--- src/rtl/lateral_inhibit_h1_pkg.sv ---
// Shared definitions for the hidden-layer-1 lateral-inhibition arbiter:
// FSM encodings, default widths and the spike threshold.
package lateral_inhibit_h1_pkg;

  localparam int LI_W  = 24;     // potential width, signed Q12
  localparam int LI_N3 = 3;      // index width for the default 8 neurons
  localparam int LI_TH = 15018;  // 3.6667 in Q12

  typedef enum logic [1:0] {
    LI_IDLE    = 2'd0,
    LI_COLLECT = 2'd1,
    LI_SCAN    = 2'd2,
    LI_RESPOND = 2'd3
  } li_state_t;

endpackage

--- src/rtl/lateral_inhibit_h1_max_scan.sv ---
// li_max_scan_h1: sequential signed max-finder, one candidate per cycle while en is high.
// res_idx/res_pot show the running best including the current candidate, so they are final when done pulses.
module li_max_scan_h1
  import lateral_inhibit_h1_pkg::*;
#(
  parameter int N  = 8,
  parameter int W  = LI_W,
  parameter int IW = LI_N3
) (
  input  logic                clk,
  input  logic                rst,
  input  logic                en,
  input  logic                cand_req,
  input  logic signed [W-1:0] cand_pot,
  output logic [IW-1:0]       k,
  output logic                done,
  output logic [IW-1:0]       res_idx,
  output logic signed [W-1:0] res_pot
);

  logic [IW-1:0]       k_q, k_d;
  logic [IW-1:0]       best_idx_q, best_idx_d;
  logic signed [W-1:0] best_pot_q, best_pot_d;
  logic                have_q, have_d;
  logic                last;
  logic                take;

  always_comb begin
    last = (k_q == IW'(N - 1));
    // Strict compare keeps the lowest index on ties.
    take = en && cand_req && (!have_q || (cand_pot > best_pot_q));
    k_d = '0;
    if (en && !last) begin
      k_d = k_q + 1'b1;
    end
    have_d     = en && (have_q || take);
    best_idx_d = take ? k_q : best_idx_q;
    best_pot_d = take ? cand_pot : best_pot_q;
  end

  always_ff @(posedge clk or negedge rst) begin
    if (!rst) begin
      k_q        <= '0;
      best_idx_q <= '0;
      best_pot_q <= '0;
      have_q     <= 1'b0;
    end else begin
      k_q        <= k_d;
      best_idx_q <= best_idx_d;
      best_pot_q <= best_pot_d;
      have_q     <= have_d;
    end
  end

  assign k       = k_q;
  assign done    = en && last;
  assign res_idx = best_idx_d;
  assign res_pot = best_pot_d;

endmodule

--- src/rtl/lateral_inhibit_h1.sv ---
// lateral_inhibit_h1: collects start_li requests, scans for the highest potential and answers with valid_li/won_lost.
// Define LI_TIMEOUT_EN to let COLLECT give up after TIMEOUT cycles and scan the partial request set.
module lateral_inhibit_h1
  import lateral_inhibit_h1_pkg::*;
#(
  parameter int N       = 8,
  parameter int W       = LI_W,
  parameter int TH      = LI_TH,
  parameter int TIMEOUT = 64
) (
  input  logic           clk,
  input  logic           rst,
  input  logic           start_core_img,
  input  logic [N-1:0]   active_mask,
  input  logic [N-1:0]   start_li,
  input  logic [N*W-1:0] potential,
  output logic [N-1:0]   valid_li,
  output logic [N-1:0]   won_lost,
  output logic           li,
  output logic           busy,
  output logic           err_drop
);

  localparam int IW = (N > 1) ? $clog2(N) : 1;
  localparam logic signed [W-1:0] TH_W = W'(TH);

  li_state_t           state_q, state_d;
  logic [N-1:0]        req_hold_q, req_hold_d;
  logic signed [W-1:0] pot_hold_q [N];
  logic signed [W-1:0] pot_hold_d [N];
  logic signed [W-1:0] pot_in     [N];
  logic [N-1:0]        valid_li_q, valid_li_d;
  logic [N-1:0]        won_lost_q, won_lost_d;
  logic                li_q, li_d;
  logic                err_drop_q, err_drop_d;

  logic                scan_en, scan_done;
  logic [IW-1:0]       scan_k, res_idx;
  logic signed [W-1:0] res_pot;
  logic [N-1:0]        res_onehot;
  logic                collecting, covered, tmo_hit;

  for (genvar gi = 0; gi < N; gi++) begin : g_lane
    assign pot_in[gi]     = potential[gi*W +: W];
    assign res_onehot[gi] = (res_idx == IW'(gi));
  end

  assign collecting = (state_q == LI_IDLE) || (state_q == LI_COLLECT);
  // Coverage includes this cycle's requests so the last one can close the window immediately.
  assign covered    = (((req_hold_q | start_li) & active_mask) == active_mask);
  assign scan_en    = (state_q == LI_SCAN);

`ifdef LI_TIMEOUT_EN
  localparam int TW = $clog2(TIMEOUT + 1);
  logic [TW-1:0] tmo_q, tmo_d;

  always_comb begin
    tmo_d = '0;
    if (state_q == LI_COLLECT) begin
      tmo_d = tmo_q + 1'b1;
    end
  end

  always_ff @(posedge clk or negedge rst) begin
    if (!rst) begin
      tmo_q <= '0;
    end else begin
      tmo_q <= tmo_d;
    end
  end

  assign tmo_hit = (state_q == LI_COLLECT) && (tmo_q == TW'(TIMEOUT - 1));
`else
  logic unused_timeout;
  assign unused_timeout = (TIMEOUT > 0);
  assign tmo_hit        = 1'b0;
`endif

  li_max_scan_h1 #(
    .N  (N),
    .W  (W),
    .IW (IW)
  ) u_scan (
    .clk      (clk),
    .rst      (rst),
    .en       (scan_en),
    .cand_req (req_hold_q[scan_k]),
    .cand_pot (pot_hold_q[scan_k]),
    .k        (scan_k),
    .done     (scan_done),
    .res_idx  (res_idx),
    .res_pot  (res_pot)
  );

  always_ff @(posedge clk or negedge rst) begin
    if (!rst) begin
      state_q <= LI_IDLE;
    end else begin
      state_q <= state_d;
    end
  end

  always_comb begin
    state_d = state_q;
    case (state_q)
      LI_IDLE:    if (|start_li) state_d = covered ? LI_SCAN : LI_COLLECT;
      LI_COLLECT: if (covered || tmo_hit) state_d = LI_SCAN;
      LI_SCAN:    if (scan_done) state_d = LI_RESPOND;
      LI_RESPOND: state_d = LI_IDLE;
      default:    state_d = LI_IDLE;
    endcase
    if (start_core_img) begin
      state_d = LI_IDLE;
    end
  end

  // Responses are registered on the last SCAN edge so they appear during the RESPOND cycle.
  always_comb begin
    req_hold_d = req_hold_q;
    valid_li_d = '0;
    won_lost_d = won_lost_q;
    li_d       = li_q;
    err_drop_d = err_drop_q;
    for (int i = 0; i < N; i++) begin
      pot_hold_d[i] = pot_hold_q[i];
      if (collecting && start_li[i]) begin
        pot_hold_d[i] = pot_in[i];
      end
    end
    if (collecting) begin
      req_hold_d = req_hold_q | start_li;
    end
    if (!collecting && (|start_li)) begin
      err_drop_d = 1'b1;
    end
    if (state_q == LI_RESPOND) begin
      req_hold_d = '0;
    end
    if (scan_en && scan_done) begin
      valid_li_d = req_hold_q;
      won_lost_d = res_onehot;
      if (res_pot >= TH_W) begin
        li_d = 1'b1;
      end
    end
    if (start_core_img) begin
      req_hold_d = '0;
      valid_li_d = '0;
      won_lost_d = won_lost_q;
      li_d       = 1'b0;
    end
  end

  always_ff @(posedge clk or negedge rst) begin
    if (!rst) begin
      req_hold_q <= '0;
      valid_li_q <= '0;
      won_lost_q <= '0;
      li_q       <= 1'b0;
      err_drop_q <= 1'b0;
      for (int i = 0; i < N; i++) begin
        pot_hold_q[i] <= '0;
      end
    end else begin
      req_hold_q <= req_hold_d;
      valid_li_q <= valid_li_d;
      won_lost_q <= won_lost_d;
      li_q       <= li_d;
      err_drop_q <= err_drop_d;
      for (int i = 0; i < N; i++) begin
        pot_hold_q[i] <= pot_hold_d[i];
      end
    end
  end

  assign valid_li = valid_li_q;
  assign won_lost = won_lost_q;
  assign li       = li_q;
  assign busy     = (state_q != LI_IDLE);
  assign err_drop = err_drop_q;

endmodule
--- config.mk ---
export PLATFORM = ihp-sg13g2
export DESIGN_NAME = lateral_inhibit_h1
export DESIGN_NICKNAME = d
export VERILOG_FILES = /design/src/rtl/lateral_inhibit_h1_pkg.sv /design/src/rtl/lateral_inhibit_h1_max_scan.sv /design/src/rtl/lateral_inhibit_h1.sv
export SDC_FILE = /design/constraint.sdc
export NUM_CORES = 1
export LEC_CHECK = 0
export ABC_AREA = 0
export BUFFER_PORTS_ARGS = -buffer_cell sg13g2_buf_2
export CORE_MARGIN = 20
export CORE_UTILIZATION = 47
export CTS_CLUSTER_SIZE = 8
export DETAILED_ROUTE_END_ITERATION = 12
export GPL_TIMING_DRIVEN = 0
export PLACE_DENSITY_LB_ADDON = 0.1
export SETUP_SLACK_MARGIN = 0.05
export SKIP_LAST_GASP = 1
export SLEW_MARGIN = 25
export SYNTH_ARGS = -nofsm -noshare
export SYNTH_HDL_FRONTEND = slang
export SYNTH_SLANG_ARGS = --single-unit
export TNS_END_PERCENT = 50
--- constraint.sdc ---
create_clock -name clk -period 2.55 [get_ports clk]
set_input_delay 0.1275 -clock clk [delete_from_list [all_inputs] [get_ports clk]]
set_output_delay 0.1275 -clock clk [all_outputs]
set_load 0.05 [all_outputs]
--- ihp-sg13g2_excerpts/config.mk ---
# Excerpt of ihp-sg13g2/config.mk
# The design's config.mk overrides what is set with ?=.
export DONT_USE_CELLS += \
sg13g2_lgcp_1 \
sg13g2_sighold \
sg13g2_slgcp_1 \
sg13g2_dfrbp_2
export CORE_MARGIN ?= 17.5
export PLACE_DENSITY ?= 0.65
export MIN_ROUTING_LAYER    ?= Metal2
export MAX_ROUTING_LAYER    ?= Metal5
--- ihp-sg13g2_excerpts/tech.lef ---
# Excerpt of ihp-sg13g2/lef/sg13g2_tech.lef
LAYER Metal1
  TYPE ROUTING ;
  DIRECTION HORIZONTAL ;
  PITCH 0.42 ;
  WIDTH 0.16 ;
END Metal1
LAYER Metal2
  TYPE ROUTING ;
  DIRECTION VERTICAL ;
  PITCH 0.48 ;
  WIDTH 0.20 ;
END Metal2
LAYER Metal3
  TYPE ROUTING ;
  DIRECTION HORIZONTAL ;
  PITCH 0.42 ;
  WIDTH 0.20 ;
END Metal3
LAYER Metal4
  TYPE ROUTING ;
  DIRECTION VERTICAL ;
  PITCH 0.48 ;
  WIDTH 0.20 ;
END Metal4
LAYER Metal5
  TYPE ROUTING ;
  DIRECTION HORIZONTAL ;
  PITCH 0.42 ;
  WIDTH 0.20 ;
END Metal5
# Excerpt of ihp-sg13g2/lef/sg13g2_stdcell.lef
SITE CoreSite
  CLASS CORE ;
  SIZE 0.48 BY 3.78 ;
END CoreSite
--- ihp-sg13g2_excerpts/setRC.tcl ---
# Excerpt of ihp-sg13g2/setRC.tcl
# kohm/um and pF/um, for estimates until the routed wires are extracted.
set_layer_rc -layer Metal2 -resistance 2.53519E-03 -capacitance 1.69121E-04
set_layer_rc -layer Metal3 -resistance 1.54329E-03 -capacitance 1.82832E-04
set_layer_rc -layer Metal4 -resistance 6.31424E-04 -capacitance 1.66454E-04
set_layer_rc -layer Metal5 -resistance 6.84051E-04 -capacitance 8.57431E-05
set_wire_rc -signal -resistance 2.07259E-03 -capacitance 1.73072E-04
set_wire_rc -clock -resistance 2.48603E-03 -capacitance 1.44812E-04
--- ihp-sg13g2_excerpts/cells.lib ---
/* Excerpt of the cell library that the flow read, with its values unchanged. Cells: for some kinds
   of gate, the type with the most instances after synthesis (run 1). It also covers part of the
   worst setup path after layout (run 1). Delay tables are given for some arcs of that path. Where
   several tables fit an arc's edges, the slowest sets its delay; tables that set no delay on this
   path are left out. Other cells, attributes and tables are omitted. */
/* ihp-sg13g2/lib/sg13g2_stdcell_typ_1p20V_25C.lib */
library (sg13g2_stdcell_typ_1p20V_25C) {
  delay_model : table_lookup;
  capacitive_load_unit (1,pf);
  leakage_power_unit : "1pW";
  time_unit : "1ns";
  voltage_unit : "1V";
  nom_temperature : 25;
  nom_voltage : 1.2;
  operating_conditions (sg13g2_stdcell_typ_1p20V_25C) {
    process : 1;
    temperature : 25;
    voltage : 1.2;
  }
  lu_table_template (TIMING_DELAY_7x7ds1) {
    variable_1 : input_net_transition;
    variable_2 : total_output_net_capacitance;
  }
  cell (sg13g2_a221oi_1) {
    area : 14.5152;
    pin (Y) {
      direction : "output";
      function : "!((A1*A2)+(B1*B2)+C1)";
      timing () {
        related_pin : "A2";
        timing_sense : negative_unate;
        timing_type : combinational;
        when : "(A1 * !B1 * !B2 * !C1)";
        cell_fall (TIMING_DELAY_7x7ds1) {
          index_1 ("0.0186, 0.0966, 0.174, 0.3294, 0.6408, 1.263, 2.5074");
          index_2 ("0.001, 0.0234, 0.039, 0.0648, 0.108, 0.18, 0.3");
          values ( \
            "0.0552026, 0.155315, 0.220844, 0.327872, 0.505909, 0.801355, 1.29329", \
            "0.0883934, 0.192661, 0.25844, 0.365528, 0.543579, 0.839288, 1.33081", \
            "0.112074, 0.226075, 0.293782, 0.401708, 0.579876, 0.87565, 1.36818", \
            "0.147756, 0.282244, 0.356759, 0.470356, 0.651347, 0.947513, 1.43954", \
            "0.198737, 0.371859, 0.460826, 0.589753, 0.785599, 1.09101, 1.58485", \
            "0.266986, 0.505638, 0.619567, 0.780686, 1.01003, 1.34929, 1.86871", \
            "0.356952, 0.690319, 0.850505, 1.06355, 1.35743, 1.76887, 2.35952" \
          );
        }
      }
    }
    pin (A1) {
      direction : "input";
      capacitance : 0.00296655;
      rise_capacitance : 0.00294125;
      fall_capacitance : 0.00299185;
    }
    pin (A2) {
      direction : "input";
      capacitance : 0.00300247;
      rise_capacitance : 0.00305076;
      fall_capacitance : 0.00295419;
    }
    pin (B1) {
      direction : "input";
      capacitance : 0.00292453;
      rise_capacitance : 0.00291621;
      fall_capacitance : 0.00293285;
    }
    pin (B2) {
      direction : "input";
      capacitance : 0.00302059;
      rise_capacitance : 0.00308525;
      fall_capacitance : 0.00295594;
    }
    pin (C1) {
      direction : "input";
      capacitance : 0.0028559;
      rise_capacitance : 0.00293337;
      fall_capacitance : 0.00277843;
    }
  }
  cell (sg13g2_buf_1) {
    area : 7.2576;
    cell_leakage_power : 110.317;
    pin (X) {
      direction : "output";
      function : "A";
    }
    pin (A) {
      direction : "input";
      capacitance : 0.00226339;
      rise_capacitance : 0.00229273;
      fall_capacitance : 0.00223405;
    }
  }
  cell (sg13g2_dfrbpq_1) {
    area : 48.9888;
    cell_leakage_power : 510.516;
    pin (Q) {
      direction : "output";
      function : "IQ";
      timing () {
        related_pin : "CLK";
        timing_sense : non_unate;
        timing_type : rising_edge;
        cell_rise (TIMING_DELAY_7x7ds1) {
          index_1 ("0.0186, 0.0966, 0.174, 0.3294, 0.6408, 1.263, 2.5074");
          index_2 ("0.001, 0.0234, 0.039, 0.0648, 0.108, 0.18, 0.3");
          values ( \
            "0.156312, 0.221556, 0.264872, 0.336742, 0.456284, 0.655461, 0.98727", \
            "0.193883, 0.259702, 0.303134, 0.374646, 0.494267, 0.693571, 1.02603", \
            "0.219552, 0.28525, 0.328671, 0.400172, 0.519756, 0.718981, 1.05283", \
            "0.258003, 0.323679, 0.367198, 0.438686, 0.558207, 0.75734, 1.0894", \
            "0.313349, 0.378983, 0.422406, 0.494019, 0.613563, 0.812697, 1.14462", \
            "0.389671, 0.455303, 0.498808, 0.570266, 0.689911, 0.889149, 1.22102", \
            "0.492522, 0.55849, 0.601935, 0.673454, 0.793027, 0.992345, 1.32417" \
          );
        }
      }
    }
    pin (CLK) {
      direction : "input";
      capacitance : 0.00276968;
      rise_capacitance : 0.00296935;
      fall_capacitance : 0.00253673;
    }
    pin (D) {
      direction : "input";
      capacitance : 0.00141962;
      rise_capacitance : 0.00140953;
      fall_capacitance : 0.00142972;
    }
    pin (RESET_B) {
      direction : "input";
      capacitance : 0.00508666;
      rise_capacitance : 0.00509659;
      fall_capacitance : 0.00507838;
    }
    ff (IQ,IQN) {
      clear : "RESET_B'";
      clocked_on : "CLK";
      next_state : "D";
    }
  }
  cell (sg13g2_mux2_1) {
    area : 18.144;
    cell_leakage_power : 246.339;
    pin (X) {
      direction : "output";
      function : "(!S*A0)+(S*A1)";
    }
    pin (A0) {
      direction : "input";
      capacitance : 0.00278055;
      rise_capacitance : 0.00282301;
      fall_capacitance : 0.00273808;
    }
    pin (A1) {
      direction : "input";
      capacitance : 0.00288461;
      rise_capacitance : 0.0029269;
      fall_capacitance : 0.00284232;
    }
    pin (S) {
      direction : "input";
      capacitance : 0.00505031;
      rise_capacitance : 0.00509659;
      fall_capacitance : 0.00500403;
    }
  }
  cell (sg13g2_o21ai_1) {
    area : 9.072;
    cell_leakage_power : 126.64;
    pin (Y) {
      direction : "output";
      function : "!((A1+A2)*B1)";
      timing () {
        related_pin : "A1";
        timing_sense : negative_unate;
        timing_type : combinational;
        cell_rise (TIMING_DELAY_7x7ds1) {
          index_1 ("0.0186, 0.0966, 0.174, 0.3294, 0.6408, 1.263, 2.5074");
          index_2 ("0.001, 0.0234, 0.039, 0.0648, 0.108, 0.18, 0.3");
          values ( \
            "0.0668415, 0.223627, 0.330984, 0.508018, 0.804765, 1.29807, 2.12143", \
            "0.0953483, 0.256032, 0.363672, 0.540956, 0.837477, 1.33134, 2.15476", \
            "0.113884, 0.283765, 0.391799, 0.569293, 0.86581, 1.36012, 2.18272", \
            "0.14018, 0.334521, 0.447091, 0.626565, 0.923634, 1.41808, 2.24234", \
            "0.177062, 0.419033, 0.545726, 0.737104, 1.04045, 1.5361, 2.35958", \
            "0.230108, 0.545586, 0.69841, 0.92049, 1.25197, 1.76604, 2.59242", \
            "0.311662, 0.729801, 0.929623, 1.20332, 1.59581, 2.17108, 3.04503" \
          );
        }
      }
    }
    pin (A1) {
      direction : "input";
      capacitance : 0.00337155;
      rise_capacitance : 0.00346418;
      fall_capacitance : 0.00327892;
    }
    pin (A2) {
      direction : "input";
      capacitance : 0.0033406;
      rise_capacitance : 0.00352754;
      fall_capacitance : 0.00315366;
    }
    pin (B1) {
      direction : "input";
      capacitance : 0.00320963;
      rise_capacitance : 0.00329962;
      fall_capacitance : 0.00311964;
    }
  }
}
* Word level (Yosys, flattened, before mapping)
Cells that the tools add are included.
Widths: inputs -> output; s select.
** Cells by class
- Add/subtract/negate cells :: 1
- $mul :: 0
- Divide/modulo/power cells :: 0
- $lt $le $gt $ge :: 4
- Equal/unequal tests :: 15
- Shift-type cells :: 0
- Muxes and demuxes :: 22
- Bitwise logic cells :: 4
- Reductions and logical operators :: 31
** Operator list (number)
- $bmux 24 s3 :: 1
- $mux 24 :: 3
- $mux 8 :: 5
- $ge 24x15->1 const B :: 1
- $gt 24x24->1 :: 1
- $eq 3x3->1 const B :: 5
- $logic_and 1x1->1 :: 15
- $mux 2 :: 5
- $and 8x8->8 :: 1
- $eq 8x8->1 :: 1
- $or 8x8->8 :: 1
- $pmux 2 s4 :: 1
- $reduce_or 8->1 :: 1
- $eq 3x2->1 const B :: 2
- $mux 3 :: 2
- $ne 3x2->1 const B :: 2
- $reduce_bool 2->1 :: 3
- $eq 2x2->1 const B :: 2
- $ge 4x4->1 const B :: 1
- $lt 3x4->1 const B :: 1
- $mux 1 :: 4
- $not 3->4 :: 1
- $reduce_and 2->1 :: 2
- $add 3x1->3 const B :: 1
- other kinds (11) :: 15
** Word-level totals
- Register bits after elaboration :: 251
- Bits in latches :: 0
- Bits in writable memories :: 0
- Memory bits (read-only) :: 0
- Input bits :: 211
- Output and inout port bits :: 19
- Word-level logic and storage cells :: 95
- Memories :: 0

* Longest topological paths before layout
Gate-level depths: netlist (run 1).
- Depth in word-level cells :: 12
- Gate-level depth with buffers :: 18
- Gate-level depth less buffers :: 13

* By module
A second synthesis (run 1) with hierarchy kept.
** Unflattened totals
- Cells, all modules :: 808
- Area total of the unflattened synthesis :: 21436.9 um^2
** By module, submodules not included
- lateral_inhibit_h1 :: times used 1, cells each 632, area each 18152.9 um^2, sequential area each 10777.5 um^2
- li_max_scan_h1 :: times used 1, cells each 176, area each 3284.0 um^2, sequential area each 1518.7 um^2

* Least setup slack after synthesis (run 1)
No wires, ideal clock.
- Path kind :: register -> register
- From :: register u_scan.k_q[2] (netlist: u_scan.k[2])
- To :: register won_lost_q[0] (netlist: won_lost[0])
- Data arrival time :: 2.177 ns
- Data required time :: 2.432 ns
- Setup slack :: 0.255 ns
- Stages on the path, launching flop included :: 18
- Path buffers :: 4
- Cell sequence :: dfrbpq_1 > buf_16 > buf_16 > mux2_1 > mux4_1 > and2_1 > nor4_1 > nand4_1 > or3_1 > a21o_1 > a221oi_1 > buf_2 > nand2_2 > buf_8 > a21oi_2 > inv_4 > nor4_2 > a21o_1
** Between the ends
- Longest elaborated chain between the ends :: 9
** RTL lines
- start: declaration :: line lateral_inhibit_h1_max_scan.sv:21 : logic [IW-1:0] k_q, k_d;
- start signal: assignment :: line lateral_inhibit_h1_max_scan.sv:48 : k_q <= k_d;
- $not 3->4 (not written as such) :: line lateral_inhibit_h1.sv:88 : .cand_pot (pot_hold_q[scan_k]),
- $bmux 24 s3 :: line lateral_inhibit_h1.sv:88
- $mux 24 (not written as such) (2 in series) :: line lateral_inhibit_h1.sv:88
- $gt 24x24->1 :: line lateral_inhibit_h1_max_scan.sv:31 : take = en && cand_req && (!have_q || (cand_pot > best_pot_q));
- $logic_or 1x1->1 :: line lateral_inhibit_h1_max_scan.sv:31
- $logic_and 1x1->1 (*) :: line lateral_inhibit_h1_max_scan.sv:31
- $mux 3 (*) :: line lateral_inhibit_h1_max_scan.sv:37 : best_idx_d = take ? k_q : best_idx_q;
- net res_idx[1] :: line lateral_inhibit_h1.sv:38 : logic [IW-1:0] scan_k, res_idx;
- $logic_not 3->1 (*) :: line lateral_inhibit_h1.sv:45 : assign res_onehot[gi] = (res_idx == IW'(gi));
- end signal: assignment :: line lateral_inhibit_h1.sv:167 : won_lost_q <= won_lost_d;
- end: declaration :: line lateral_inhibit_h1.sv:33 : logic [N-1:0] won_lost_q, won_lost_d;
The timed path passes the listed nets; every way through them passes the cells marked *. The select of a mux whose other input is x is not followed.
A chain may end at the register's enable or synchronous reset.

* Final worst setup path (run 1)
- From :: register u_scan.k_q[0] (netlist: u_scan.k[0])
- To :: register won_lost_q[6] (netlist: won_lost[6])
** Between the ends
- Longest elaborated chain between the ends :: 9
** RTL lines (line)
- $not 3->4 (not written as such) :: lateral_inhibit_h1.sv:88
- $bmux 24 s3 :: lateral_inhibit_h1.sv:88
- $mux 24 (not written as such) (2 in series) :: lateral_inhibit_h1.sv:88
- $gt 24x24->1 :: lateral_inhibit_h1_max_scan.sv:31
- $logic_or 1x1->1 :: lateral_inhibit_h1_max_scan.sv:31
- $logic_and 1x1->1 (*) :: lateral_inhibit_h1_max_scan.sv:31
- $mux 3 (*) :: lateral_inhibit_h1_max_scan.sv:37
- net res_idx[2] :: lateral_inhibit_h1.sv:38
- $eq 3x3->1 (*) :: lateral_inhibit_h1.sv:45
Marks and branches as above.

* Use of the excerpt's cells after synthesis (run 1)
** Cells by type
- dfrbpq_1 :: number 251, area of all instances 12296.2 um^2
- mux2_1 :: number 251, area of all instances 4554.1 um^2
- o21ai_1 :: number 43, area of all instances 390.1 um^2
- buf_1 :: number 34, area of all instances 246.8 um^2
- a221oi_1 :: number 7, area of all instances 101.6 um^2
- types not in the excerpt (30) :: number 323, area of all instances 4468.6 um^2
- all cells :: number 909, area of all instances 22057.4 um^2

* Cell delays on the worst setup path of the routed design (run 1)
Extracted parasitics: loads include the wires, and delays are computed at the effective capacitance, not at the whole load.
** Launch
- Path kind :: register -> register
- Launch clock arrival :: 0.2913 ns
** Arcs
- dfrbpq_1 :: arc CLK->Q, edges rise->rise, input wire delay 0.0000 ns, input slew 0.0249 ns, fanout 1, output load 0.0093 pF, arc delay 0.1835 ns, arrival at the output 0.4748 ns
- buf_8 :: arc A->X, edges rise->rise, input wire delay 0.0001 ns, input slew 0.0474 ns, fanout 4, output load 0.0532 pF, arc delay 0.0896 ns, arrival at the output 0.5645 ns
- buf_16 :: arc A->X, edges rise->rise, input wire delay 0.0019 ns, input slew 0.0395 ns, fanout 2, output load 0.0316 pF, arc delay 0.0720 ns, arrival at the output 0.6383 ns
- buf_16 :: arc A->X, edges rise->rise, input wire delay 0.0010 ns, input slew 0.0226 ns, fanout 3, output load 0.0550 pF, arc delay 0.0678 ns, arrival at the output 0.7072 ns
- buf_16 :: arc A->X, edges rise->rise, input wire delay 0.0026 ns, input slew 0.0271 ns, fanout 2, output load 0.0285 pF, arc delay 0.0654 ns, arrival at the output 0.7752 ns
- buf_16 :: arc A->X, edges rise->rise, input wire delay 0.0005 ns, input slew 0.0213 ns, fanout 8, output load 0.0925 pF, arc delay 0.0744 ns, arrival at the output 0.8500 ns
- buf_4 :: arc A->X, edges rise->rise, input wire delay 0.0034 ns, input slew 0.0360 ns, fanout 1, output load 0.0146 pF, arc delay 0.0912 ns, arrival at the output 0.9447 ns
- mux4_1 :: arc S1->X, edges rise->fall, input wire delay 0.0003 ns, input slew 0.0320 ns, fanout 5, output load 0.0278 pF, arc delay 0.2041 ns, arrival at the output 1.1491 ns
- buf_1 :: arc A->X, edges fall->fall, input wire delay 0.0009 ns, input slew 0.1110 ns, fanout 2, output load 0.0060 pF, arc delay 0.1020 ns, arrival at the output 1.2520 ns
- buf_1 :: arc A->X, edges fall->fall, input wire delay 0.0000 ns, input slew 0.0308 ns, fanout 1, output load 0.0052 pF, arc delay 0.0682 ns, arrival at the output 1.3202 ns
- nor3_1 :: arc B->Y, edges fall->rise, input wire delay 0.0000 ns, input slew 0.0260 ns, fanout 2, output load 0.0118 pF, arc delay 0.1701 ns, arrival at the output 1.4903 ns
- nor4_1 :: arc B->Y, edges rise->fall, input wire delay 0.0001 ns, input slew 0.1847 ns, fanout 1, output load 0.0059 pF, arc delay 0.1032 ns, arrival at the output 1.5936 ns
- o21ai_1 :: arc A1->Y, edges fall->rise, input wire delay 0.0001 ns, input slew 0.0660 ns, fanout 1, output load 0.0042 pF, arc delay 0.1072 ns, arrival at the output 1.7009 ns
- nand4_1 :: arc A->Y, edges rise->fall, input wire delay 0.0000 ns, input slew 0.0829 ns, fanout 1, output load 0.0100 pF, arc delay 0.1530 ns, arrival at the output 1.8539 ns
- a221oi_1 :: arc A1->Y, edges fall->rise, input wire delay 0.0001 ns, input slew 0.1455 ns, fanout 1, output load 0.0080 pF, arc delay 0.2112 ns, arrival at the output 2.0652 ns
- a221oi_1 :: arc A2->Y, edges rise->fall, input wire delay 0.0001 ns, input slew 0.1660 ns, fanout 1, output load 0.0058 pF, arc delay 0.1337 ns, arrival at the output 2.1990 ns
- buf_2 :: arc A->X, edges fall->fall, input wire delay 0.0001 ns, input slew 0.0951 ns, fanout 5, output load 0.0265 pF, arc delay 0.1314 ns, arrival at the output 2.3305 ns
- and2_1 :: arc B->X, edges fall->fall, input wire delay 0.0003 ns, input slew 0.0537 ns, fanout 1, output load 0.0035 pF, arc delay 0.0841 ns, arrival at the output 2.4149 ns
- a221oi_1 :: arc A2->Y, edges fall->rise, input wire delay 0.0000 ns, input slew 0.0241 ns, fanout 1, output load 0.0064 pF, arc delay 0.1691 ns, arrival at the output 2.5840 ns
- buf_4 :: arc A->X, edges rise->rise, input wire delay 0.0001 ns, input slew 0.1455 ns, fanout 2, output load 0.0288 pF, arc delay 0.1545 ns, arrival at the output 2.7386 ns
- buf_16 :: arc A->X, edges rise->rise, input wire delay 0.0007 ns, input slew 0.0487 ns, fanout 8, output load 0.0456 pF, arc delay 0.0791 ns, arrival at the output 2.8184 ns
- nand4_1 :: arc A->Y, edges rise->fall, input wire delay 0.0012 ns, input slew 0.0261 ns, fanout 1, output load 0.0055 pF, arc delay 0.0959 ns, arrival at the output 2.9155 ns
- o21ai_1 :: arc B1->Y, edges fall->rise, input wire delay 0.0001 ns, input slew 0.0993 ns, fanout 1, output load 0.0025 pF, arc delay 0.0571 ns, arrival at the output 2.9726 ns
** End of the path
- Data arrival time :: 2.9726 ns
- Data required time :: 2.7148 ns
- Setup slack :: -0.2578 ns

==> results by group, run 1 <==
STA
  – Worst Tran Pin Value: 0.429 ns
  – Relative slew slack: 82.9%
  – Final setup violation count: 34
  – Worst Setup Slack, final: -0.258 ns
  – Skew final: ~0.006 ns
  – Final min period: between 2 and 3 ns
  – Final slew viol count: 0
  – Final Cycle Share: 110%
  – Max Freq: between 0.3 and 0.4 GHz
  – Max-fanout violation count: 0
  – Unrepaired setup endpoints after global routing: yes
  – Fin. Hold Viols: 0

Route
  – DR WL/cell: 38.9 um
  – Drt first-iter violations: around 570
  – Final wirelength: between 50000 and 60000 um
  – Antenna viol nets, final: 0
  – Wl on Metal2: approximately 29000 um
  – Router iterations before antenna repair: 4
  – Metal3 routed WL: ~25000 um
  – Total number of vias: between 9000 and 10000
  – DRC viols: 0
  – Vias per inst: between 6 and 7
  – WL Metal4: roughly 1000 um

Synth
  – Cell area after synthesis: between 0.02 and 0.025 mm2
  – Top FF cell, synth: dfrbpq_1
  – Cells after synthesis: roughly 910
  – Synth warnings: 1
  – Yosys reg bits: 251
  – Post-synth net total: ~1100
  – Top-area cell type share of the netlist area: between 50 and 60%
  – Top cells by area, synth: dfrbpq_1 (56%), mux2_1 (21%), mux4_1 (6.4%), o21ai_1 (1.8%), buf_16 (1.4%)
  – Largest area contributor in the netlist: dfrbpq_1
  – Register area share after synthesis: a little under three fifths
  – Netlist cell types: 35
  – Synth Area per Inst: around 24 um2

Clocking
  – Root Buffer: buf_8
  – CTS clk-pin slew, worst paths: about 0.030 ns
  – Clock buffer count from CTS: 41
  – CTS sink cnt: between 200 and 300
  – CTS tree: done
  – Htree depth: 3
  – Clock tree buffer depth: 3
  – Clock Latency Late Sink: about 0.3 ns

Setup path
  – Critical path launch point type: flop
  – Worst Path Max Fanout: 8
  – Setup CP Type: flop to flop
  – WP data arrival: between 2 and 3 ns
  – Critical Path RT: 2.71 ns
  – Setup crit end kind: flop

Power and ir drop
  – LEAKAGE: 1.30 uW
  – PD cells: roughly 400 mW/mm2
  – VDD IR max: between 4 and 5 mV

Final layout
  – P&R area growth vs syn: 33.6%
  – Layout net count: 1621
  – Final Util: between 60 and 70%
  – Share of layout cells above drive strength 1: between 20% and 30%
  – Antenna diodes: 0
  – Fin area: a little under 0.03 mm2

GRT
  – GR Util Metal2: 25.4%
  – Initial antenna violation count: 0
  – Gr ovfl total: 0
  – Grt Metal3 use: between 10% and 20%
  – GR Layer Usage Metal4: 0.139%
  – Largest net degree at the start of global routing: 9
  – First-pass GRT wire length: between 70000 and 80000 um
  – Vias in the first global route: about 9500
  – GRT busiest layer: Metal2
  – GRT Overall Usage: between 10% and 20%

Floorplanning
  – I/O Pins: between 200 and 250
  – Core area: 0.0457 mm2
  – Die Area: 0.0659 mm2
  – Die H: 257 um
  – TAP cells: 0
  – Core Rows: 56
  – Die X: ~260 um
  – Initial Util: roughly half

Min path
  – Hold WC Path Type: input port to flop

Place
  – I/O Buffers: 229
  – GPL Wtd Cong: ~0.56
  – Cell Area, Placed: 0.0247 mm2
  – HPWL Detailed: slightly above 40000 um

Run
  – Max cap viols: 0

Status
  – Status: finished with violations
  – Failing checks: setup timing
==> per-layer routing <==
metal,part of all wire (%),vias up
Metal3,45,147
Metal5,0.033,-
Metal4,1.9,2
Metal2,53,4329
Metal1,-,4541
==> registers in the layout, summed over array words and instances (netlist names) <==
name / count
err_drop: 1
li: 1
pot_hold_q: 192
req_hold_q: 8
state_q: 2
u_scan.best_idx_q: 3
u_scan.best_pot_q: 24
u_scan.have_q: 1
u_scan.k: 3
valid_li: 8
won_lost: 8
==> final cells by class <==
class / count / area [um2]
multi-input cells: 562 / 8800
clock buffers: 42 / 1710
fillers: 2077 / 16300
inverters: 36 / 209
plain buffers: 60 / 1110
flip-flops and latches: 251 / 12300
repair buffers: 458 / 5340
==> worst max-delay path, stage by stage, from the launching register on <==
cell and delay, ns:
dfrbpq_1 0.18, buf_8 0.09, buf_16 0.07, buf_16 0.07
buf_16 0.07, buf_16 0.07, buf_4 0.09, mux4_1 0.20
buf_1 0.10, buf_1 0.07, nor3_1 0.17, nor4_1 0.10
o21ai_1 0.11, nand4_1 0.15, a221oi_1 0.21, a221oi_1 0.13
buf_2 0.13, and2_1 0.08, a221oi_1 0.17, buf_4 0.15
buf_16 0.08, nand4_1 0.10, o21ai_1 0.06
==> where the power goes <==
group / total, uW / internal [uW] / switching [uW]
clock network: 3300 / 2140 / 1160
logic: 2000 / 1130 / 863
registers: 6460 / 6170 / 292
total: 11800 / 9440 / 2320
==> synth_stat cells (7+ instances only) <==
cell type  instances
a21o_1             8
a21oi_1           22
a221oi_1           7
a22oi_1            7
and2_1            16
buf_1             34
buf_16             7
buf_8              9
dfrbpq_1         251
inv_1             34
mux2_1           251
mux4_1            37
nand2_1           28
nand2b_1          18
nand3_1            9
nand4_1           13
nor2_1            28
nor2b_1           18
nor3_1             9
nor4_1            12
o21ai_1           43
xnor2_1           12
==> through the flow <==
| stage | setup TNS (ns) | instances | hold WS [ns] | setup slack (ns) | total power, uW |
|---|---|---|---|---|---|
| finish | -5.09 | 1409 | 0.0264 | -0.258 | 11800 |
| floorplan | 0 | 909 | 0.225 | 0.255 | 7600 |
| detailed placement | -47.07 | 1222 | 0.274 | -1.64 | 8190 |
| global placement | -214.39 | 1138 | 0.274 | -0.900 | 8180 |
| CTS | -1.66 | 1343 | 0.0000705 | -0.119 | 11600 |
| global route | -8.17 | 1409 | 0.000199 | -0.382 | 12100 |
==> cells in the final DEF, fill, tap and decap left out, types with 31 or more instances in the layout <==
| cell type | instances |
|---|---|
| dfrbpq_1 | 249 |
| mux2_1 | 244 |
| buf_2 | 242 |
| buf_1 | 134 |
| dlygate4sd3_1 | 88 |
| buf_16 | 61 |
| o21ai_1 | 43 |
| mux4_1 | 37 |
| inv_1 | 33 |
| buf_8 | 31 |
==> logic make-up after synthesis <==
logic type	after synthesis	share of synthesized area [%]
compound gates	89	4.07
xor+xnor	16	1.05
buf+inv	96	4.99
flops	251	55.7
mux	288	27.0
simple gates	169	7.10
==> final timing paths <==
kind,from,endpoint,slack (ns),cells after the start
min reg2reg,err_drop,err_drop,0.28,1
max in group asynchronous,rst,valid_li[0],1.35,6
min,potential[70],pot_hold_q[142],0.03,2
max,u_scan.k[0],won_lost[6],-0.26,22
min in group asynchronous,rst,u_scan.best_pot_q[22],0.48,3
max reg2reg,u_scan.k[0],won_lost[6],-0.26,22
==> timing repair <==
item,in CTS,in global routing
hold endpoints to repair,38,50
hold buffers,38,50
setup buffers,41,16
setup endpoints to repair,37,36
pin swaps,29,17
resized for setup,115,19
Power figures use the tool's default switching activity.
==> run 2: changes to the inputs <==
- clock period: 2.55 -> 2.73 ns (I/O delays scaled with it)
==> run 2 against run 1 <==
Net effect: the run now ends clean; design area shrank 4.4%; first-iteration DRC count decreased by 26%; flip-flop and latch count unchanged; maximum frequency grew 3.0%; via count shrank 4.7%; clock power fell by 7.0%; die area did not move; critical path type unchanged; critical endpoint unchanged; largest cell class unchanged; largest power group unchanged.
==> results by group, run 2 (same netlist as run 1, synthesis figures left out) <==
Route
  – DRC viols: 0 (unchanged)
  – Drt first-iter violations: 422 (was 571)
  – Vias per inst: 6.44 (was 6.40)
  – Final wirelength: 53300 um (was 54800 um)
  – DR WL/cell: 39.9 um (was 38.9 um)
  – Total number of vias: 8597 (was 9019)
  – Router iterations before antenna repair: 4 (unchanged)
  – Antenna viol nets, final: 0 (unchanged)

STA
  – Final setup violation count: 0 (was 34)
  – Unrepaired setup endpoints after global routing: yes (unchanged)
  – Final Cycle Share: 99.8% (was 110%)
  – Fin. Hold Viols: 0 (unchanged)
  – Skew final: 0.00656 ns (was 0.00592 ns)
  – Final min period: 2.72 ns (was 2.81 ns)
  – TNS Setup: 0 ns (was -5.09 ns)
  – Relative slew slack: 82.3% (was 82.9%)
  – Max Freq: 0.367 GHz (was 0.356 GHz)
  – Worst Setup Slack, final: 0.00506 ns (was -0.258 ns)
  – Max-fanout violation count: 0 (unchanged)
  – Worst Tran Pin Value: 0.445 ns (was 0.429 ns)
  – Hold Slack: 0.0321 ns (was 0.0264 ns)
  – Final slew viol count: 0 (unchanged)

Power and ir drop
  – PD cells: 386 mW/mm2 (was 399 mW/mm2)
  – Comb pwr share: 16.3% (was 17.0%)
  – Clock share of power: 28.3% (was 28.1%)
  – VDD IR max: 3.99 mV (was 4.29 mV)
  – Switch Pwr: 2130 uW (was 2320 uW)
  – Flop pwr share: 55.4% (was 55.0%)
  – LEAKAGE: 1.35 uW (was 1.30 uW)
  – Pwr Total: 10900 uW (was 11800 uW)
  – Sw Ratio: 19.6% (was 19.7%)
  – Internal power: 8750 uW (was 9440 uW)

Final layout
  – P&R area growth vs syn: 27.8% (was 33.6%)
  – Max reg flops: 192 (unchanged)
  – Share of layout cells above drive strength 1: 28.0% (was 27.0%)
  – Antenna diodes: 0 (unchanged)
  – Most flops, register: pot_hold_q (unchanged)
  – Layout net count: 1547 (was 1621)
  – Commonest non-fill, non-tap cell in the layout: dfrbpq_1 (unchanged)
  – Fillers: 2173 (was 2077)
  – Regs by FF count: pot_hold_q x192, u_scan.best_pot_q x24 (unchanged)
  – Most frequent cells in the layout: dfrbpq_1 (249), mux2_1 (244), buf_2 (242), buf_1 (134), buf_16 (59) (was dfrbpq_1 (249), mux2_1 (244), buf_2 (242), buf_1 (134), dlygate4sd3_1 (88))

Clocking
  – CTS clk-pin slew, worst paths: 0.03 ns (about the same)
  – Clock tree buffer depth: 3 (unchanged)
  – Clock Latency Late Sink: 0.29 ns (was 0.30 ns)
  – Clock buffer count from CTS: 41 (unchanged)
  – Root Buffer: buf_8 (unchanged)
  – CTS tree: done (unchanged)
  – CTS sink cnt: 251 (unchanged)
  – Htree depth: 3 (unchanged)

GRT
  – Gr ovfl total: 0 (unchanged)
  – First-pass GRT wire length: 74900 um (was 76000 um)
  – Largest net degree at the start of global routing: 9 (unchanged)
  – Vias in the first global route: 9257 (was 9467)
  – Initial antenna violation count: 0 (unchanged)
  – GRT Overall Usage: 10.4% (was 10.6%)

Setup path
  – Worst Path Max Fanout: 8 (unchanged)
  – Critical path launch point type: flop (unchanged)
  – WP data arrival: 2.89 ns (was 2.97 ns)
  – Setup CP Type: flop to flop (unchanged)
  – Setup crit end kind: flop (unchanged)
  – Critical Path RT: 2.89 ns (was 2.71 ns)

Floorplanning
  – TAP cells: 0 (unchanged)
  – Core area: 0.0457 mm2 (unchanged)
  – Die Area: 0.0659 mm2 (unchanged)
  – I/O Pins: 230 (unchanged)
  – Core Rows: 56 (unchanged)
  – Initial Util: 48.2% (unchanged)
  – Die H: 257 um (unchanged)
  – Die X: 257 um (unchanged)

Place
  – I/O Buffers: 229 (unchanged)
  – HPWL Detailed: 41100 um (unchanged)
  – Setup WS pre-CTS: -1.46 ns (was -1.64 ns)
  – GPL Wtd Cong: 0.559 (unchanged)

Min path
  – Hold WC Path Type: input port to flop (unchanged)

Run
  – Max cap viols: 0 (unchanged)

Status
  – Status: finished, final reports clean (was finished with violations)
run 2: changes by cell type in the layout (fill, tap and decap cells not counted), moves of 2 or more:
cell / delta
nand2_1: +4
buf_8: -3
buf_16: -2
nor3_2: +3
nand2_2: -4
dlygate4sd3_1: -69
nor3_1: -3
run 2: metrics by stage:
stage          area (um2)  utilization [%]  std cells
2_1_floorplan       22100                -        909
3_3_place_gp        24100             52.8       1138
3_5_place_dp        24700             54.1       1222
4_1_cts             27400             60.0       1292
5_1_grt             28200             61.6       1335
6_report            28200             61.6       1335
run 2: cell type report:
cell class                 instances  area, um2  area share, %
sequential                       251      12300           43.6
buffer                            60       1100           3.89
multi-input combinational        562       8800           31.2
inverter                          36        209          0.740
clock buffer                      42       1710           6.06
timing repair buffer             384       4070           14.4
run 2: power groups by stage:
| stage | Combinational [uW] | Sequential (uW) | Clock (uW) |
|---|---|---|---|
| final | 1770 | 6030 | 3070 |
| after global routing | 1910 | 6080 | 3210 |
| after CTS | 1690 | 6030 | 3090 |
| after detailed placement | 1590 | 6060 | 0 |
| after global placement | 1540 | 6100 | 0 |
| after floorplan | 1130 | 5970 | 0 |
run 2: critical path, cell delays in order, from the launching register on:
cell and delay [ns]:
dfrbpq_2 0.20, buf_16 0.08, buf_16 0.07, buf_16 0.07, buf_16 0.07, buf_16 0.08
buf_8 0.07, mux4_1 0.22, mux2_2 0.17, xnor2_1 0.09, nand4_1 0.17, or3_1 0.20
a21o_1 0.12, a221oi_1 0.17, buf_2 0.15, nand3_1 0.09, a221oi_1 0.19, buf_4 0.16
buf_16 0.08, nand4_1 0.10, o21ai_1 0.06
run 2: what timing repair did:
item	4_1_cts	5_1_grt
resized for setup	97	27
hold buffers	0	19
cloned	0	0
setup endpoints to repair	36	28
setup buffers	28	24
pin swaps	22	21
endpoints found under the hold margin	0	19
run 2: routing by layer:
metal / wire (um) / vias to the layer above / GRT usage (%)
Metal1: - / 4383 / -
Metal2: 27500 / 4073 / 25.0
Metal3: 24600 / 139 / 17.5
Metal4: 1140 / 2 / 0.0398
Metal5: 32 / - / 0
run 2: final timing paths:
| path | startpoint | end | slack, ns | cells past startpoint |
|---|---|---|---|---|
| worst max-delay path | u_scan.k[1] | won_lost[6] | 0.005 | 20 |
| worst min-delay path | potential[136] | pot_hold_q[64] | 0.03 | 2 |
| worst max register to register | u_scan.k[1] | won_lost[6] | 0.005 | 20 |
| worst min register to register | err_drop | err_drop | 0.28 | 1 |
| max in group asynchronous | rst | valid_li[0] | 1.52 | 6 |
| min in group asynchronous | rst | u_scan.best_pot_q[22] | 0.49 | 3 |
==> run 3: changes to the inputs <==
- SETUP_SLACK_MARGIN: 0.05 -> default
==> run 3 against run 2 <==
Net effect: the run now ends with setup timing unresolved; sequential share of layout area is 0.31 points higher; total power is 0.23% lower; die area stayed put; highest routed layer is now Metal4.
==> results by group, run 3 (same netlist as run 1, synthesis figures left out) <==
Route
  – DR WL/cell: 40.0 um (was 39.9 um)
  – Metal3 routed WL: 24700 um (was 24600 um)
  – Drt first-iter violations: 458 (was 422)
  – Total number of vias: 8560 (was 8597)
  – Antenna viol nets, final: 0 (unchanged)
  – Router iterations before antenna repair: 4 (unchanged)
  – Final wirelength: 53300 um (about the same)
  – WL Metal4: 769 um (was 1140 um)
  – Wl on Metal2: 27800 um (was 27500 um)
  – Vias per inst: 6.43 (was 6.44)
  – DRC viols: 0 (unchanged)

Setup path
  – Setup CP Type: flop to flop (unchanged)
  – Setup crit end kind: flop (unchanged)
  – Reg2reg end: won_lost[0] (was won_lost[6])
  – Critical path launch point type: flop (unchanged)
  – R2R depth: 20 (unchanged)
  – WP data arrival: 2.92 ns (was 2.89 ns)
  – Critical Path RT: 2.91 ns (was 2.89 ns)
  – Worst Path Max Fanout: 8 (unchanged)
  – Reg2Reg Setup Slack: -0.007 ns (was 0.005 ns)
  – CP Launch Point: u_scan.k[1] (unchanged)
  – Worst r2r src: u_scan.k[1] (unchanged)
  – Worst setup path endpoint: won_lost[0] (was won_lost[6])

Power and ir drop
  – Sw Ratio: 19.6% (about the same)
  – PD cells: 388 mW/mm2 (was 386 mW/mm2)
  – Clock share of power: 28.3% (about the same)
  – Internal power: 8730 uW (was 8750 uW)
  – Flop pwr share: 55.6% (was 55.4%)
  – LEAKAGE: 1.36 uW (was 1.35 uW)
  – VDD IR max: 4.03 mV (was 3.99 mV)
  – Switch Pwr: 2120 uW (was 2130 uW)
  – Comb pwr share: 16.1% (was 16.3%)

Final layout
  – Fillers: 2190 (was 2173)
  – Fin area: 0.0280 mm2 (was 0.0282 mm2)
  – Max reg flops: 192 (unchanged)
  – P&R area growth vs syn: 26.9% (was 27.8%)
  – Share of layout cells above drive strength 1: 27.4% (was 28.0%)
  – Most frequent cells in the layout: dfrbpq_1 (249), mux2_1 (244), buf_2 (239), buf_1 (135), buf_16 (54) (was dfrbpq_1 (249), mux2_1 (244), buf_2 (242), buf_1 (134), buf_16 (59))
  – Most flops, register: pot_hold_q (unchanged)
  – Area of the multi-input gates: 0.00877 mm2 (was 0.00880 mm2)
  – Sequential Area: 0.0123 mm2 (unchanged)
  – Antenna diodes: 0 (unchanged)
  – Commonest non-fill, non-tap cell in the layout: dfrbpq_1 (unchanged)
  – Layout net count: 1544 (was 1547)
  – Regs by FF count: pot_hold_q x192, u_scan.best_pot_q x24 (unchanged)

STA
  – Final min period: 2.74 ns (was 2.72 ns)
  – Final Cycle Share: 100% (was 99.8%)
  – Final setup violation count: 1 (was 0)
  – Skew final: 0.00544 ns (was 0.00656 ns)
  – Worst Tran Pin Value: 0.451 ns (was 0.445 ns)
  – Final slew viol count: 0 (unchanged)
  – Max Freq: 0.365 GHz (was 0.367 GHz)
  – TNS Setup: -0.00656 ns (was 0 ns)
  – Relative slew slack: 82.0% (was 82.3%)
  – Fin. Hold Viols: 0 (unchanged)
  – Worst Setup Slack, final: -0.00656 ns (was 0.00506 ns)
  – Unrepaired setup endpoints after global routing: yes (unchanged)
  – Max-fanout violation count: 0 (unchanged)
  – Hold Slack: 0.0305 ns (was 0.0321 ns)

Place
  – HPWL Detailed: 41100 um (unchanged)
  – I/O Buffers: 229 (unchanged)
  – Cell Area, Placed: 0.0247 mm2 (unchanged)
  – Setup WS pre-CTS: -1.46 ns (unchanged)
  – GPL Wtd Cong: 0.559 (unchanged)

Floorplanning
  – Core area: 0.0457 mm2 (unchanged)
  – Die X: 257 um (unchanged)
  – TAP cells: 0 (unchanged)
  – I/O Pins: 230 (unchanged)
  – Initial Util: 48.2% (unchanged)
  – Die Area: 0.0659 mm2 (unchanged)
  – Core Rows: 56 (unchanged)
  – Die H: 257 um (unchanged)

GRT
  – GRT Overall Usage: 10.4% (about the same)
  – Initial antenna violation count: 0 (unchanged)
  – Vias in the first global route: 9178 (was 9257)
  – Largest net degree at the start of global routing: 9 (unchanged)
  – GR Layer Usage Metal4: 0.0398% (unchanged)
  – GR Util Metal2: 24.8% (was 25.0%)
  – GRT busiest layer: Metal2 (unchanged)
  – Gr ovfl total: 0 (unchanged)
  – First-pass GRT wire length: 74500 um (was 74900 um)
  – Grt Metal3 use: 17.4% (was 17.5%)

Min path
  – Hold WC Path Type: input port to flop (unchanged)

Clocking
  – CTS clk-pin slew, worst paths: 0.03 ns (about the same)
  – CTS sink cnt: 251 (unchanged)
  – Root Buffer: buf_8 (unchanged)
  – Htree depth: 3 (unchanged)
  – CTS tree: done (unchanged)
  – Clock Latency Late Sink: 0.29 ns (about the same)
  – Clock tree buffer depth: 3 (unchanged)
  – Clock buffer count from CTS: 41 (unchanged)

Status
  – Failing checks: setup timing
  – Status: finished with violations (was finished, final reports clean)

Run
  – Max cap viols: 0 (unchanged)
## run 3: worst min-delay path by stage
stage                              start              end  slack (ns)  cells after the start
after detailed placement        err_drop         err_drop        0.27                      1
after global routing       potential[58]  pot_hold_q[130]    0.000009                      2
after floorplan                      rst         err_drop        0.23                      0
final                     potential[136]   pot_hold_q[64]        0.03                      2
after global placement          err_drop         err_drop        0.27                      1
after CTS                 potential[117]   pot_hold_q[93]       0.001                      2
## run 3: area by class of cell
type	instances	share of cell area, %
plain buffers	59	3.55
inverters	36	0.746
repair buffers	382	14.3
clock buffers	42	6.11
flip-flops and latches	251	44.0
multi-input cells	562	31.4
## run 3: power groups by stage
stage                     Clock [uW]  Combinational [uW]  Sequential, uW
after detailed placement           0                1590            6060
after floorplan                    0                1130            5970
final                           3070                1750            6030
after global routing            3210                1880            6080
after CTS                       3090                1650            6030
after global placement             0                1540            6100
## run 3: per-layer routing
metal	vias to the layer above	part of all wire, %
Metal1	4373	-
Metal2	4062	52
Metal3	125	46
Metal4	0	1.4
Metal5	-	0
## run 3: worst max-delay path, stage by stage, from the launching register on
cell	delay [ns]
dfrbpq_2	0.20
buf_16	0.08
buf_16	0.07
buf_16	0.07
buf_16	0.07
buf_16	0.08
mux4_1	0.30
xnor2_1	0.14
nor4_2	0.10
nand4_1	0.16
or3_1	0.21
a21o_1	0.12
a221oi_1	0.17
buf_2	0.15
nand3_1	0.09
a221oi_1	0.17
buf_4	0.15
buf_16	0.08
buf_1	0.07
nor4_2	0.04
a21o_1	0.10
## run 3: repair_timing
| action | in CTS | in global routing |
|---|---|---|
| hold buffers | 0 | 19 |
| gates resized for setup | 72 | 38 |
| setup buffers | 15 | 35 |
| pin swaps | 17 | 26 |
| endpoints found under the setup margin | 36 | 26 |
| endpoints found under the hold margin | 0 | 19 |
## run 3: through the flow
| stage | cells | total power (uW) | util (%) |
|---|---|---|---|
| 2_1_floorplan | 909 | 7090 | - |
| 5_1_grt | 1332 | 11200 | 61.2 |
| 3_3_place_gp | 1138 | 7640 | 52.8 |
| 6_report | 1332 | 10900 | 61.2 |
| 4_1_cts | 1278 | 10800 | 58.9 |
| 3_5_place_dp | 1222 | 7650 | 54.1 |
